<file path="src/rtl/attack_controller.sv">
// Attack-phase sequencer for the 5x7 naval game: latches the ship layout, resolves
// shots as hit/miss/rejected, tracks shots and hits, and drives the column bitmaps.
module attack_controller #(
  parameter int MAX_SHOTS   = 10,
  parameter int RESULT_HOLD = 381,
  parameter int BLINK_DIV   = 95
) (
  input  logic       clk,
  input  logic       reset,
  input  logic       enable,
  input  logic       attack,
  input  logic [2:0] columns_attack,
  input  logic [2:0] rows_attack,
  input  logic [6:0] map_col1,
  input  logic [6:0] map_col2,
  input  logic [6:0] map_col3,
  input  logic [6:0] map_col4,
  input  logic [6:0] map_col5,
  output logic [6:0] col1_out,
  output logic [6:0] col2_out,
  output logic [6:0] col3_out,
  output logic [6:0] col4_out,
  output logic [6:0] col5_out,
  output logic [3:0] shots_left,
  output logic [5:0] hit_count,
  output logic [1:0] result,
  output logic       game_over,
  output logic       win
);

  // state  | meaning
  // IDLE   | attack mode off, display dark
  // ARMED  | waiting for an attack edge
  // CHECK  | resolve latched coordinate (one cycle)
  // RESULT | show result, blink targeted cell, then re-arm or end game
  // WIN    | every ship cell hit, full layout shown
  // LOSE   | out of shots, unhit ship cells blink
  typedef enum logic [2:0] {IDLE, ARMED, CHECK, RESULT, WIN, LOSE} state_t;

  localparam int HW = $clog2(RESULT_HOLD + 1);
  localparam int BW = $clog2(BLINK_DIV + 1);

  state_t          state;
  logic            attack_q;
  logic            fire;
  logic [4:0][6:0] map_in, ship_map, shot_map, hit_map, cell_mask, disp;
  logic [5:0]      target, map_pop;
  logic [2:0]      tcol, trow;
  logic [HW-1:0]   hold_cnt;
  logic [BW-1:0]   blink_cnt;
  logic            blink_on;
  logic            coord_ok, already_shot, is_ship;

  assign map_in = {map_col5, map_col4, map_col3, map_col2, map_col1};
  assign fire   = attack & ~attack_q;

  always_comb begin
    map_pop = '0;
    for (int i = 0; i < 35; i++) map_pop = map_pop + 6'(map_in[i / 7][i % 7]);
  end

  // One-hot mask of the latched target; all-zero for an invalid coordinate so it never blinks
  assign coord_ok = (tcol != 3'd0) && (tcol <= 3'd5) && (trow != 3'd0);
  always_comb begin
    cell_mask = '0;
    if (coord_ok) cell_mask[tcol - 3'd1][trow - 3'd1] = 1'b1;
  end
  assign already_shot = |(shot_map & cell_mask);
  assign is_ship      = |(ship_map & cell_mask);

  always_comb begin
    disp = '0;
    case (state)
      ARMED, CHECK: disp = hit_map;
      RESULT:       disp = (hit_map & ~cell_mask) | (blink_on ? cell_mask : '0);
      WIN:          disp = ship_map;
      LOSE:         disp = hit_map | (blink_on ? (ship_map & ~hit_map) : '0);
      default:      disp = '0;
    endcase
  end

  assign col1_out = disp[0];
  assign col2_out = disp[1];
  assign col3_out = disp[2];
  assign col4_out = disp[3];
  assign col5_out = disp[4];

  always_ff @(posedge clk or negedge reset) begin
    if (!reset) begin
      state      <= IDLE;
      attack_q   <= 1'b0;
      ship_map   <= '0;
      shot_map   <= '0;
      hit_map    <= '0;
      target     <= '0;
      tcol       <= '0;
      trow       <= '0;
      hold_cnt   <= '0;
      blink_cnt  <= '0;
      blink_on   <= 1'b0;
      shots_left <= 4'(MAX_SHOTS);
      hit_count  <= '0;
      result     <= 2'b00;
      game_over  <= 1'b0;
      win        <= 1'b0;
    end else begin
      attack_q <= attack;
      if (state != IDLE && !enable) begin
        state      <= IDLE;
        result     <= 2'b00;
        game_over  <= 1'b0;
        win        <= 1'b0;
        shots_left <= 4'(MAX_SHOTS);
        hit_count  <= '0;
      end else begin
        case (state)
          IDLE: if (enable) begin
            ship_map   <= map_in;
            shot_map   <= '0;
            hit_map    <= '0;
            target     <= map_pop;
            shots_left <= 4'(MAX_SHOTS);
            hit_count  <= '0;
            result     <= 2'b00;
            if (map_pop == 6'd0) begin
              state     <= WIN;
              game_over <= 1'b1;
              win       <= 1'b1;
            end else begin
              state <= ARMED;
            end
          end
          ARMED: if (fire) begin
            tcol  <= columns_attack;
            trow  <= rows_attack;
            state <= CHECK;
          end
          CHECK: begin
            if (!coord_ok || already_shot) begin
              result <= 2'b11;
            end else begin
              shot_map   <= shot_map | cell_mask;
              shots_left <= shots_left - 4'd1;
              if (is_ship) begin
                hit_map   <= hit_map | cell_mask;
                hit_count <= hit_count + 6'd1;
                result    <= 2'b01;
              end else begin
                result <= 2'b10;
              end
            end
            hold_cnt  <= HW'(RESULT_HOLD - 1);
            blink_cnt <= BW'(BLINK_DIV - 1);
            blink_on  <= 1'b1;
            state     <= RESULT;
          end
          RESULT: begin
            if (blink_cnt == '0) begin
              blink_cnt <= BW'(BLINK_DIV - 1);
              blink_on  <= ~blink_on;
            end else begin
              blink_cnt <= blink_cnt - BW'(1);
            end
            if (hold_cnt == '0) begin
              if (hit_count == target) begin
                state     <= WIN;
                game_over <= 1'b1;
                win       <= 1'b1;
              end else if (shots_left == 4'd0) begin
                state     <= LOSE;
                game_over <= 1'b1;
                blink_cnt <= BW'(BLINK_DIV - 1);
                blink_on  <= 1'b1;
              end else begin
                state  <= ARMED;
                result <= 2'b00;
              end
            end else begin
              hold_cnt <= hold_cnt - HW'(1);
            end
          end
          WIN: ;
          LOSE: begin
            if (blink_cnt == '0) begin
              blink_cnt <= BW'(BLINK_DIV - 1);
              blink_on  <= ~blink_on;
            end else begin
              blink_cnt <= blink_cnt - BW'(1);
            end
          end
          default: state <= IDLE;
        endcase
      end
    end
  end

endmodule

</file>
<file path="config.mk">
export PLATFORM = ihp-sg13g2
export DESIGN_NAME = attack_controller
export DESIGN_NICKNAME = d
export VERILOG_FILES = /design/src/rtl/attack_controller.sv
export SDC_FILE = /design/constraint.sdc
export NUM_CORES = 1
export LEC_CHECK = 0
export ABC_CLOCK_PERIOD_IN_PS = 4600
export CAP_MARGIN = 10
export CORE_ASPECT_RATIO = 1.4
export CORE_MARGIN = 22
export CORE_UTILIZATION = 69
export CTS_CLUSTER_DIAMETER = 80
export DETAILED_ROUTE_END_ITERATION = 8
export DONT_BUFFER_PORTS = 1
export GPL_ROUTABILITY_DRIVEN = 0
export PLACE_DENSITY = 0.95
export SLEW_MARGIN = 20
export SYNTH_ARGS = -nofsm -noshare
export SYNTH_HDL_FRONTEND = slang
export SYNTH_SLANG_ARGS = --single-unit
export TNS_END_PERCENT = 1
</file>
<file path="constraint.sdc">
create_clock -name clk -period 4.6 [get_ports clk]
set_clock_uncertainty 0.05 [all_clocks]
set_input_delay 0.46 -clock clk [delete_from_list [all_inputs] [get_ports clk]]
set_output_delay 0.46 -clock clk [all_outputs]
set_load 0.01 [all_outputs]
</file>
==> results of run 1 <==
[critical path: cells and delay by family (launching register included)]
kind	cells	cell delay (ns)
compound gates	4	0.60
buf+inv	6	1.07
flops	1	0.21
simple gates	7	1.01
[logic make-up after synthesis]
family | count (synthesis) | synth area share [%]
XOR/XNOR | 65 | 5.501
AND/OR/NAND/NOR | 462 | 22.03
AO/OA/AOI/OAI | 324 | 18.59
multiplexers | 45 | 4.813
buffers and inverters | 117 | 5.649
flip-flops | 152 | 43.41
[path summary, 6_finish.rpt]
| kind | to | cells past startpoint |
|---|---|---|
| min | attack_q$_DFF_PN0_ | 0 |
| max | hit_map[25]$_DFFE_PN0P_ | 17 |
| max reg2reg | hit_map[25]$_DFFE_PN0P_ | 17 |
| max in group asynchronous | hold_cnt[5]$_DFFE_PN0P_ | 0 |
| min reg2reg | shot_map[23]$_DFFE_PN0P_ | 2 |
| min in group asynchronous | hold_cnt[4]$_DFFE_PN0P_ | 0 |
[sequential cells by signal, summed over array words and instances (netlist names)]
name and cells:
hit_count 6, win 1, blink_cnt 7, tcol 3
shots_left 4, shot_map 35, state 3, target 6
attack_q 1, hold_cnt 9, ship_map 35, hit_map 35
result 2, blink_on 1, trow 3, game_over 1
[power by group through the flow]
stage / sequential [uW] / clock (uW) / combinational, uW
after floorplan: 2370 / 0 / 1290
after global placement: 2480 / 0 / 1440
after detailed placement: 2490 / 0 / 1490
after CTS: 2480 / 1510 / 1530
after global routing: 2520 / 1560 / 1710
final: 2490 / 1500 / 1580
[cell usage in the layout (no fill, tap or decap), drive strengths merged]
cell type  count
buf          108
xnor2         49
nor3          19
nand2        155
or4            3
nand3b         4
nor4          13
nand4         14
inv           35
and3           8
a21oi        114
o21ai        107
or2           15
a221oi         4
and4           1
or3            4
nand2b        15
and2          19
a21o          22
a22oi         77
nor2         160
xor2          16
mux2          45
nor2b         11
nand3         21
dfrbpq       152
[layer usage]
metal	global-route usage, %	part of all wire, %	wire [um]	up-vias
Metal1	-	-	-	4183
Metal2	33.03	47	18290	4163
Metal3	16.03	37	14430	712
Metal4	3.158	15	5753	20
Metal5	0	0.32	123	-
[layout make-up]
| type | instances | area (um^2) |
|---|---|---|
| multi-input cells | 896 | 8740 |
| flip-flops and latches | 152 | 7446 |
| fillers | 992 | 6318 |
| clock buffers | 49 | 1504 |
| repair buffers | 59 | 428.2 |
| inverters | 27 | 147.0 |
| clock inverters | 8 | 43.55 |
[through the flow]
step,hold slack [ns],instance area (um^2),cells,total power (uW)
after floorplan,0.2116,17160,1165,3661
after global placement,0.2200,16760,1134,3915
after detailed placement,0.2249,16760,1134,3981
after CTS,0.05719,18310,1191,5525
after global routing,0.04727,18310,1191,5790
final,0.07046,18310,1191,5567
==> results.toml, run 1 <==
[worst_setup_path]
required_ns = 4.79
reg2reg_slack_ns = 1.52
cpMostUsedCell = "buf_1"
criticalPathCategory = "flop to flop"
r2r-start = "trow[0]$_DFFE_PN0P_"
worstSetupEndpointType = "flop"
critPathArrivalTime_ns = 3.27
cp-startpoint = "trow[0]$_DFFE_PN0P_"
path_cells = "buf_1, nor2b_1, nand2b_1, nor2_1, a22oi_1, nand4_1, nor4_1, nand3_1, a21oi_1, inv_1, a21oi_1, buf_1, buf_1, buf_1, buf_1, a21oi_1, nor2_1"
max_stage_delay_ns = 0.24
critPathLaunchType = "flop"
crit_path_max_fanout = 8
cpMaxStageDelayCell = "buf_1"

[clock_network]
root_buffer = "buf_8"
cts.clk_slew.worst_paths_ns = 0.03
clk_latency_ns = 0.38
cts.sinks = 152
clockBufferDepth = 3
cts_buffers = 49
postCtsSetupBuffers = 0
htreeDepth = 5
cts_tree = "built"
cts_hold_buffers = 0
cts-resized-gates = 0

[power_and_ir_drop]
combPwrFrac_pct = 28.3
p_leak_uw = 0.5359
clock_power_share_pct = 27.0
ir_drop_mv = 2.499
p_sw_uw = 1674
p_int_uw = 3893
seq_power_share_pct = 44.7
power.density_nw_per_um2 = 304.1
swShare_pct = 30.07

[status]
status = "complete, but fails checks"
violations = "fanout limit"

[floorplanning]
chipHeight_um = 230.6
die_area_um2 = 40870
coreArea_um2 = 24630
die_x_um = 177.3
pin_count = 94
start_util_pct = 69.66
taps = 0
rows = 49

[hold_path]
hold_start = "attack"
hold_class = "input port to flop"

[synthesis]
synth-seq-cells = 152
ys_warn_count = 1
synthTopCellsByArea = "dfrbpq_1, nor2_1, nand2_1, a21oi_1, o21ai_1"
synth_nets = 1210
syn_area_um2 = 17160
ys_types = 36
yosys_most_used_dff = "dfrbpq_1"
synth_cells = 1165
synth.top_cell.area_share_pct = 43.41
yosysSeqAreaShare_pct = 43.41
synth_area_per_cell_um2 = 14.73
synthTopCellsByCount = "nor2_1, nand2_1, dfrbpq_1, a21oi_1, o21ai_1"
synth_area_leader_cell = "dfrbpq_1"
yosysMostFrequentCell = "nor2_1"

[detailed_routing]
routed_via_density = 7.622
dr.pass1.iters = 5
wirelength_um = 38600
drc_errors = 0
wl_per_cell_um = 32.41
vias = 9078
antenna_left = 0
drt_iter0_drc = 1074

[timing]
rsz0062_at_grt = "no"
tightest_slew_ns = 0.4124
setup-violations-final = 0
timing.fmax_mhz = 324.9
fin_ws_ns = 1.522
period_needed_ns = 3.078
fin_setup_tns_ns = 0
hold_viol = 0
slew-limit-headroom_pct = 83.55
drv_slew = 0
drv_fanout = 1
fin_crit_sh_pct = 66.92

[global_routing]
grt_max_degree = 153
grt_pass1_vias = 8258
grt_pass1_wl_um = 58590
track_usage_pct = 12.51
antenna_found_initial = 0
grt-ovfl-total = 0

[cells_and_area]
post-route-util_pct = 74.35
num_antenna_cells = 0
drive_gt1_share_pct = 5.374
syn_to_final_growth_pct = 6.727
fin_nets = 1230

[placement]
dp_slack_ns = 1.512
dp_hpwl_um = 27720
portBuffers = 0

[job]
cap_violations = 0
(Power assumes the default switching activity.)
==> run 2: changes to the inputs <==
Settings changed: ABC_CLOCK_PERIOD_IN_PS 4600 to 3000, CORE_UTILIZATION 69 to 64, PLACE_DENSITY 0.95 to 0.9.
Clock period 4.6 ns to 3 ns, I/O delays scaled along.
==> results.toml, run 2 (synthesis results as in run 1) <==
[worst_setup_path]
path_cells = "buf_1, nor2b_1, nand2b_1, nor2_1, a22oi_1, nand4_1, nor4_1, nand3_1, inv_1, a21oi_1, buf_1, buf_1, buf_1, a21oi_1, nor2_1"
critPathLaunchType = "flop"
ff2ff_path_depth = 15
crit_path_max_fanout = 8
cpMostUsedCell = "buf_1"
required_ns = 3.19
worstSetupEndpointType = "flop"
critPathArrivalTime_ns = 2.96
criticalPathCategory = "flop to flop"
max_stage_delay_ns = 0.32
cpMaxStageDelayCell = "nor2_1"

[detailed_routing]
dr.pass1.iters = 5
routed_via_density = 7.500
drc_errors = 0
wl_per_cell_um = 31.44
vias = 9375
antenna_left = 0
wirelength_um = 39300
drt_iter0_drc = 890

[timing]
tightest_slew_ns = 0.4464
rsz0062_at_grt = "no"
drv_fanout = 1
drv_slew = 0
period_needed_ns = 2.775
fin_setup_tns_ns = 0
timing.fmax_mhz = 360.3
fin_crit_sh_pct = 92.50
setup-violations-final = 0
hold_viol = 0
slew-limit-headroom_pct = 82.20

[clock_network]
cts_tree = "built"
clk_latency_ns = 0.37
cts.clk_slew.worst_paths_ns = 0.03
htreeDepth = 5
cts_buffers = 49
clockBufferDepth = 3
cts-resized-gates = 0
cts.sinks = 152
root_buffer = "buf_8"

[status]
violations = "fanout limit"
status = "complete, but fails checks"

[cells_and_area]
drive_gt1_share_pct = 5.200
post-route-util_pct = 71.41
final_cell_mix = "nor2_1, nand2_1, dfrbpq_1"
syn_to_final_growth_pct = 10.93
fillerInstances = 1130
mostFrequentLayoutCell = "nor2_1"
fin_nets = 1289
top_regs = "hit_map (35), ship_map (35), shot_map (35)"
num_antenna_cells = 0

[global_routing]
grt_pass1_wl_um = 59670
grt_max_degree = 153
grt-ovfl-total = 0
antenna_found_initial = 0
grt_pass1_vias = 8486
track_usage_pct = 11.90

[floorplanning]
pin_count = 94
die_x_um = 182.4
rows = 51
chipHeight_um = 237.7
die_area_um2 = 43350
coreArea_um2 = 26650
taps = 0
start_util_pct = 64.37

[hold_path]
hold_class = "input port to asynchronous set/reset pin"

[job]
cap_violations = 0

[power_and_ir_drop]
seq_power_share_pct = 44.4
p_sw_uw = 2566
power.density_nw_per_um2 = 451.0
ir_drop_mv = 5.558
swShare_pct = 29.90
p_int_uw = 6015
clock_power_share_pct = 26.9
p_leak_uw = 0.6222
combPwrFrac_pct = 28.7

[placement]
dp_hpwl_um = 27890
portBuffers = 0
-- run 2: metrics by stage --
step	total power (uW)	hold slack, ns	worst slack [ns]	instances	instance area [um^2]
floorplan	5613	0.2116	0.4309	1165	17160
global placement	6063	0.2208	0.2284	1160	16950
detailed placement	6153	0.2244	0.04047	1160	16950
CTS	8508	0.00008030	0.2580	1238	18840
global route	8952	0.001754	0.03666	1250	19030
finish	8581	0.006516	0.2249	1250	19030
-- run 2: worst max-delay path: cells and delay by family, from the launching register on --
family	cells	cell delay (ns)
compound gates	3	0.41
buf+inv	5	0.86
flops	1	0.19
simple gates	7	1.11
-- run 2: worst paths after layout --
path | start | to | slack [ns]
setup / recovery | trow[1]$_DFFE_PN0P_ | hit_map[15]$_DFFE_PN0P_ | 0.22
hold / removal | reset | hold_cnt[4]$_DFFE_PN0P_ | 0.007
setup reg to reg | trow[1]$_DFFE_PN0P_ | hit_map[15]$_DFFE_PN0P_ | 0.22
hold reg to reg | hit_map[14]$_DFFE_PN0P_ | hit_map[14]$_DFFE_PN0P_ | 0.23
max in group asynchronous | reset | ship_map[19]$_DFFE_PN0P_ | 2.79
min in group clk | enable | state[2]$_DFFE_PN0P_ | 0.02
-- run 2: per-layer routing --
| metal | GRT usage [%] | up-vias | wire (um) |
|---|---|---|---|
| Metal3 | 15.29 | 722 | 14870 |
| Metal4 | 2.135 | 6 | 5176 |
| Metal2 | 32.35 | 4321 | 19220 |
| Metal1 | - | 4326 | - |
| Metal5 | 0 | - | 35 |
-- run 2: timing repair --
action | CTS | global route
setup buffers | 0 | 1
setup endpoints to repair | 0 | 1
endpoints found under the hold margin | 21 | 11
hold buffers | 21 | 11
-- run 2: power by group through the flow --
stage | Clock (uW) | Sequential, uW | Combinational [uW]
2_1_floorplan | 0 | 3640 | 1980
3_3_place_gp | 0 | 3810 | 2250
3_5_place_dp | 0 | 3820 | 2330
4_1_cts | 2310 | 3810 | 2390
5_1_grt | 2410 | 3860 | 2680
6_report | 2310 | 3810 | 2460
-- run 2: cell type report --
type | count | area [um^2] | share of cell area [%]
multi-input combinational | 896 | 8740 | 45.93
clock buffer | 49 | 1504 | 7.904
sequential | 152 | 7446 | 39.13
timing repair buffer | 118 | 1149 | 6.036
clock inverter | 8 | 43.55 | 0.2288
inverter | 27 | 147.0 | 0.7723
==> run 3: changes to the inputs <==
Settings changed: CAP_MARGIN 10 to not set, CORE_UTILIZATION 64 to 45, PLACE_DENSITY 0.9 to 0.68.
==> results.toml, run 3 (synthesis results as in run 1) <==
[status]
status = "complete, but fails checks"
violations = "fanout limit"

[global_routing]
grt_max_degree = 153
antenna_found_initial = 0
grt-ovfl-total = 0
grt_pass1_wl_um = 57690
grt_pass1_vias = 8207
track_usage_pct = 8.623

[timing]
period_needed_ns = 2.745
setup-violations-final = 0
slew-limit-headroom_pct = 84.77
drv_fanout = 1
fin_setup_tns_ns = 0
tightest_slew_ns = 0.3818
hold_viol = 0
hold-worst-slack_ns = 0.007177
rsz0062_at_grt = "no"
fin_crit_sh_pct = 91.50
timing.fmax_mhz = 364.3
fin_ws_ns = 0.2550
drv_slew = 0

[floorplanning]
chipHeight_um = 275.0
taps = 0
pin_count = 94
die_area_um2 = 57480
coreArea_um2 = 37340
rows = 60
die_x_um = 209.0
start_util_pct = 45.94

[worst_setup_path]
cp_num_cells = 14
critPathLaunchType = "flop"
endpoint = "shot_map[11]$_DFFE_PN0P_"
max_stage_delay_ns = 0.28
required_ns = 3.18
path_cells = "buf_1, nand2_1, nor2_1, a22oi_1, nand4_1, nor4_1, nand3_1, a21oi_1, buf_1, buf_1, buf_1, buf_1, a21oi_1, nor2_1"
cpMaxStageDelayCell = "nand3_1"
r2r-start = "trow[0]$_DFFE_PN0P_"
worstSetupEndpointType = "flop"
criticalPathCategory = "flop to flop"
reg2reg_slack_ns = 0.25
worst-path-buf-inv = 5
cpLargestDelayFamily = "simple AND/OR/NAND/NOR gates"
critPathArrivalTime_ns = 2.93
ff2ff_path_depth = 14
cpMostUsedCell = "buf_1"
cp-startpoint = "trow[0]$_DFFE_PN0P_"
crit_path_max_fanout = 6
r2r_end = "shot_map[11]$_DFFE_PN0P_"

[detailed_routing]
wl_per_cell_um = 30.94
drt_iter0_drc = 690
drc_errors = 0
metal4_wirelength_um = 3173
wl_metal2_um = 19860
routed_via_density = 7.041
dr.pass1.iters = 5
vias = 8745
wl_metal3_um = 15400
wirelength_um = 38430
antenna_left = 0

[clock_network]
postCtsSetupBuffers = 0
clockBufferDepth = 3
root_buffer = "buf_8"
cts_hold_buffers = 11
cts.clk_slew.worst_paths_ns = 0.03
htreeDepth = 5
cts_tree = "built"
cts-resized-gates = 0
clk_latency_ns = 0.37
cts_buffers = 49
cts.sinks = 152

[power_and_ir_drop]
seq_power_share_pct = 44.6
ir_drop_mv = 4.978
p_leak_uw = 1.259
power.density_nw_per_um2 = 450.6
combPwrFrac_pct = 28.4
p_int_uw = 6021
clock_power_share_pct = 27.0
swShare_pct = 29.31
p_sw_uw = 2497

[cells_and_area]
num_antenna_cells = 0
syn_to_final_growth_pct = 10.21
stdcell_count = 1242
drive_gt1_share_pct = 5.314
fin_nets = 1281
final_cell_mix = "nor2_1, nand2_1, dfrbpq_1"
mostFrequentLayoutCell = "nor2_1"
top_regs = "hit_map (35), ship_map (35), shot_map (35)"
post-route-util_pct = 50.63

[placement]
dp_hpwl_um = 29440
dp_slack_ns = 0.09414
portBuffers = 0
dp_cells = 1161

[hold_path]
hold_class = "input port to asynchronous set/reset pin"

[job]
cap_violations = 0
## run 3: how the worst min path moves through the flow
stage	from	endpoint
4_1_cts	map_col5[2]	ship_map[30]$_DFFE_PN0P_
3_3_place_gp	hit_map[1]$_DFFE_PN0P_	hit_map[1]$_DFFE_PN0P_
5_1_grt	map_col5[6]	ship_map[34]$_DFFE_PN0P_
3_5_place_dp	hit_map[33]$_DFFE_PN0P_	hit_map[33]$_DFFE_PN0P_
2_1_floorplan	shot_map[15]$_DFFE_PN0P_	shot_map[15]$_DFFE_PN0P_
6_report	reset	hit_map[13]$_DFFE_PN0P_
## run 3: through the flow
| stage | cell area [um^2] | power (uW) |
|---|---|---|
| finish | 18910 | 8519 |
| global placement | 16970 | 6156 |
| global route | 18910 | 8925 |
| floorplan | 17160 | 5613 |
| detailed placement | 16970 | 6191 |
| CTS | 18690 | 8505 |
## run 3: power groups by stage
stage                     Clock [uW]  Combinational, uW  Sequential (uW)
after global placement             0               2330             3820
final                           2300               2420             3800
after global routing            2400               2670             3860
after CTS                       2310               2390             3810
after floorplan                    0               1980             3640
after detailed placement           0               2360             3830
## run 3: metal layers
metal	vias to the layer above	global-route usage (%)	part of all wire, %
Metal4	2	0.9194	8.3
Metal3	391	12.02	40
Metal5	-	0	0.0026
Metal1	4291	-	-
Metal2	4061	22.91	52
## run 3: layout make-up
cell class / instances / area (um^2)
inverter: 27 / 147.0
timing repair buffer: 110 / 1025
fill: 2149 / 18430
sequential: 152 / 7446
clock buffer: 49 / 1504
multi-input combinational: 896 / 8740
clock inverter: 8 / 43.55
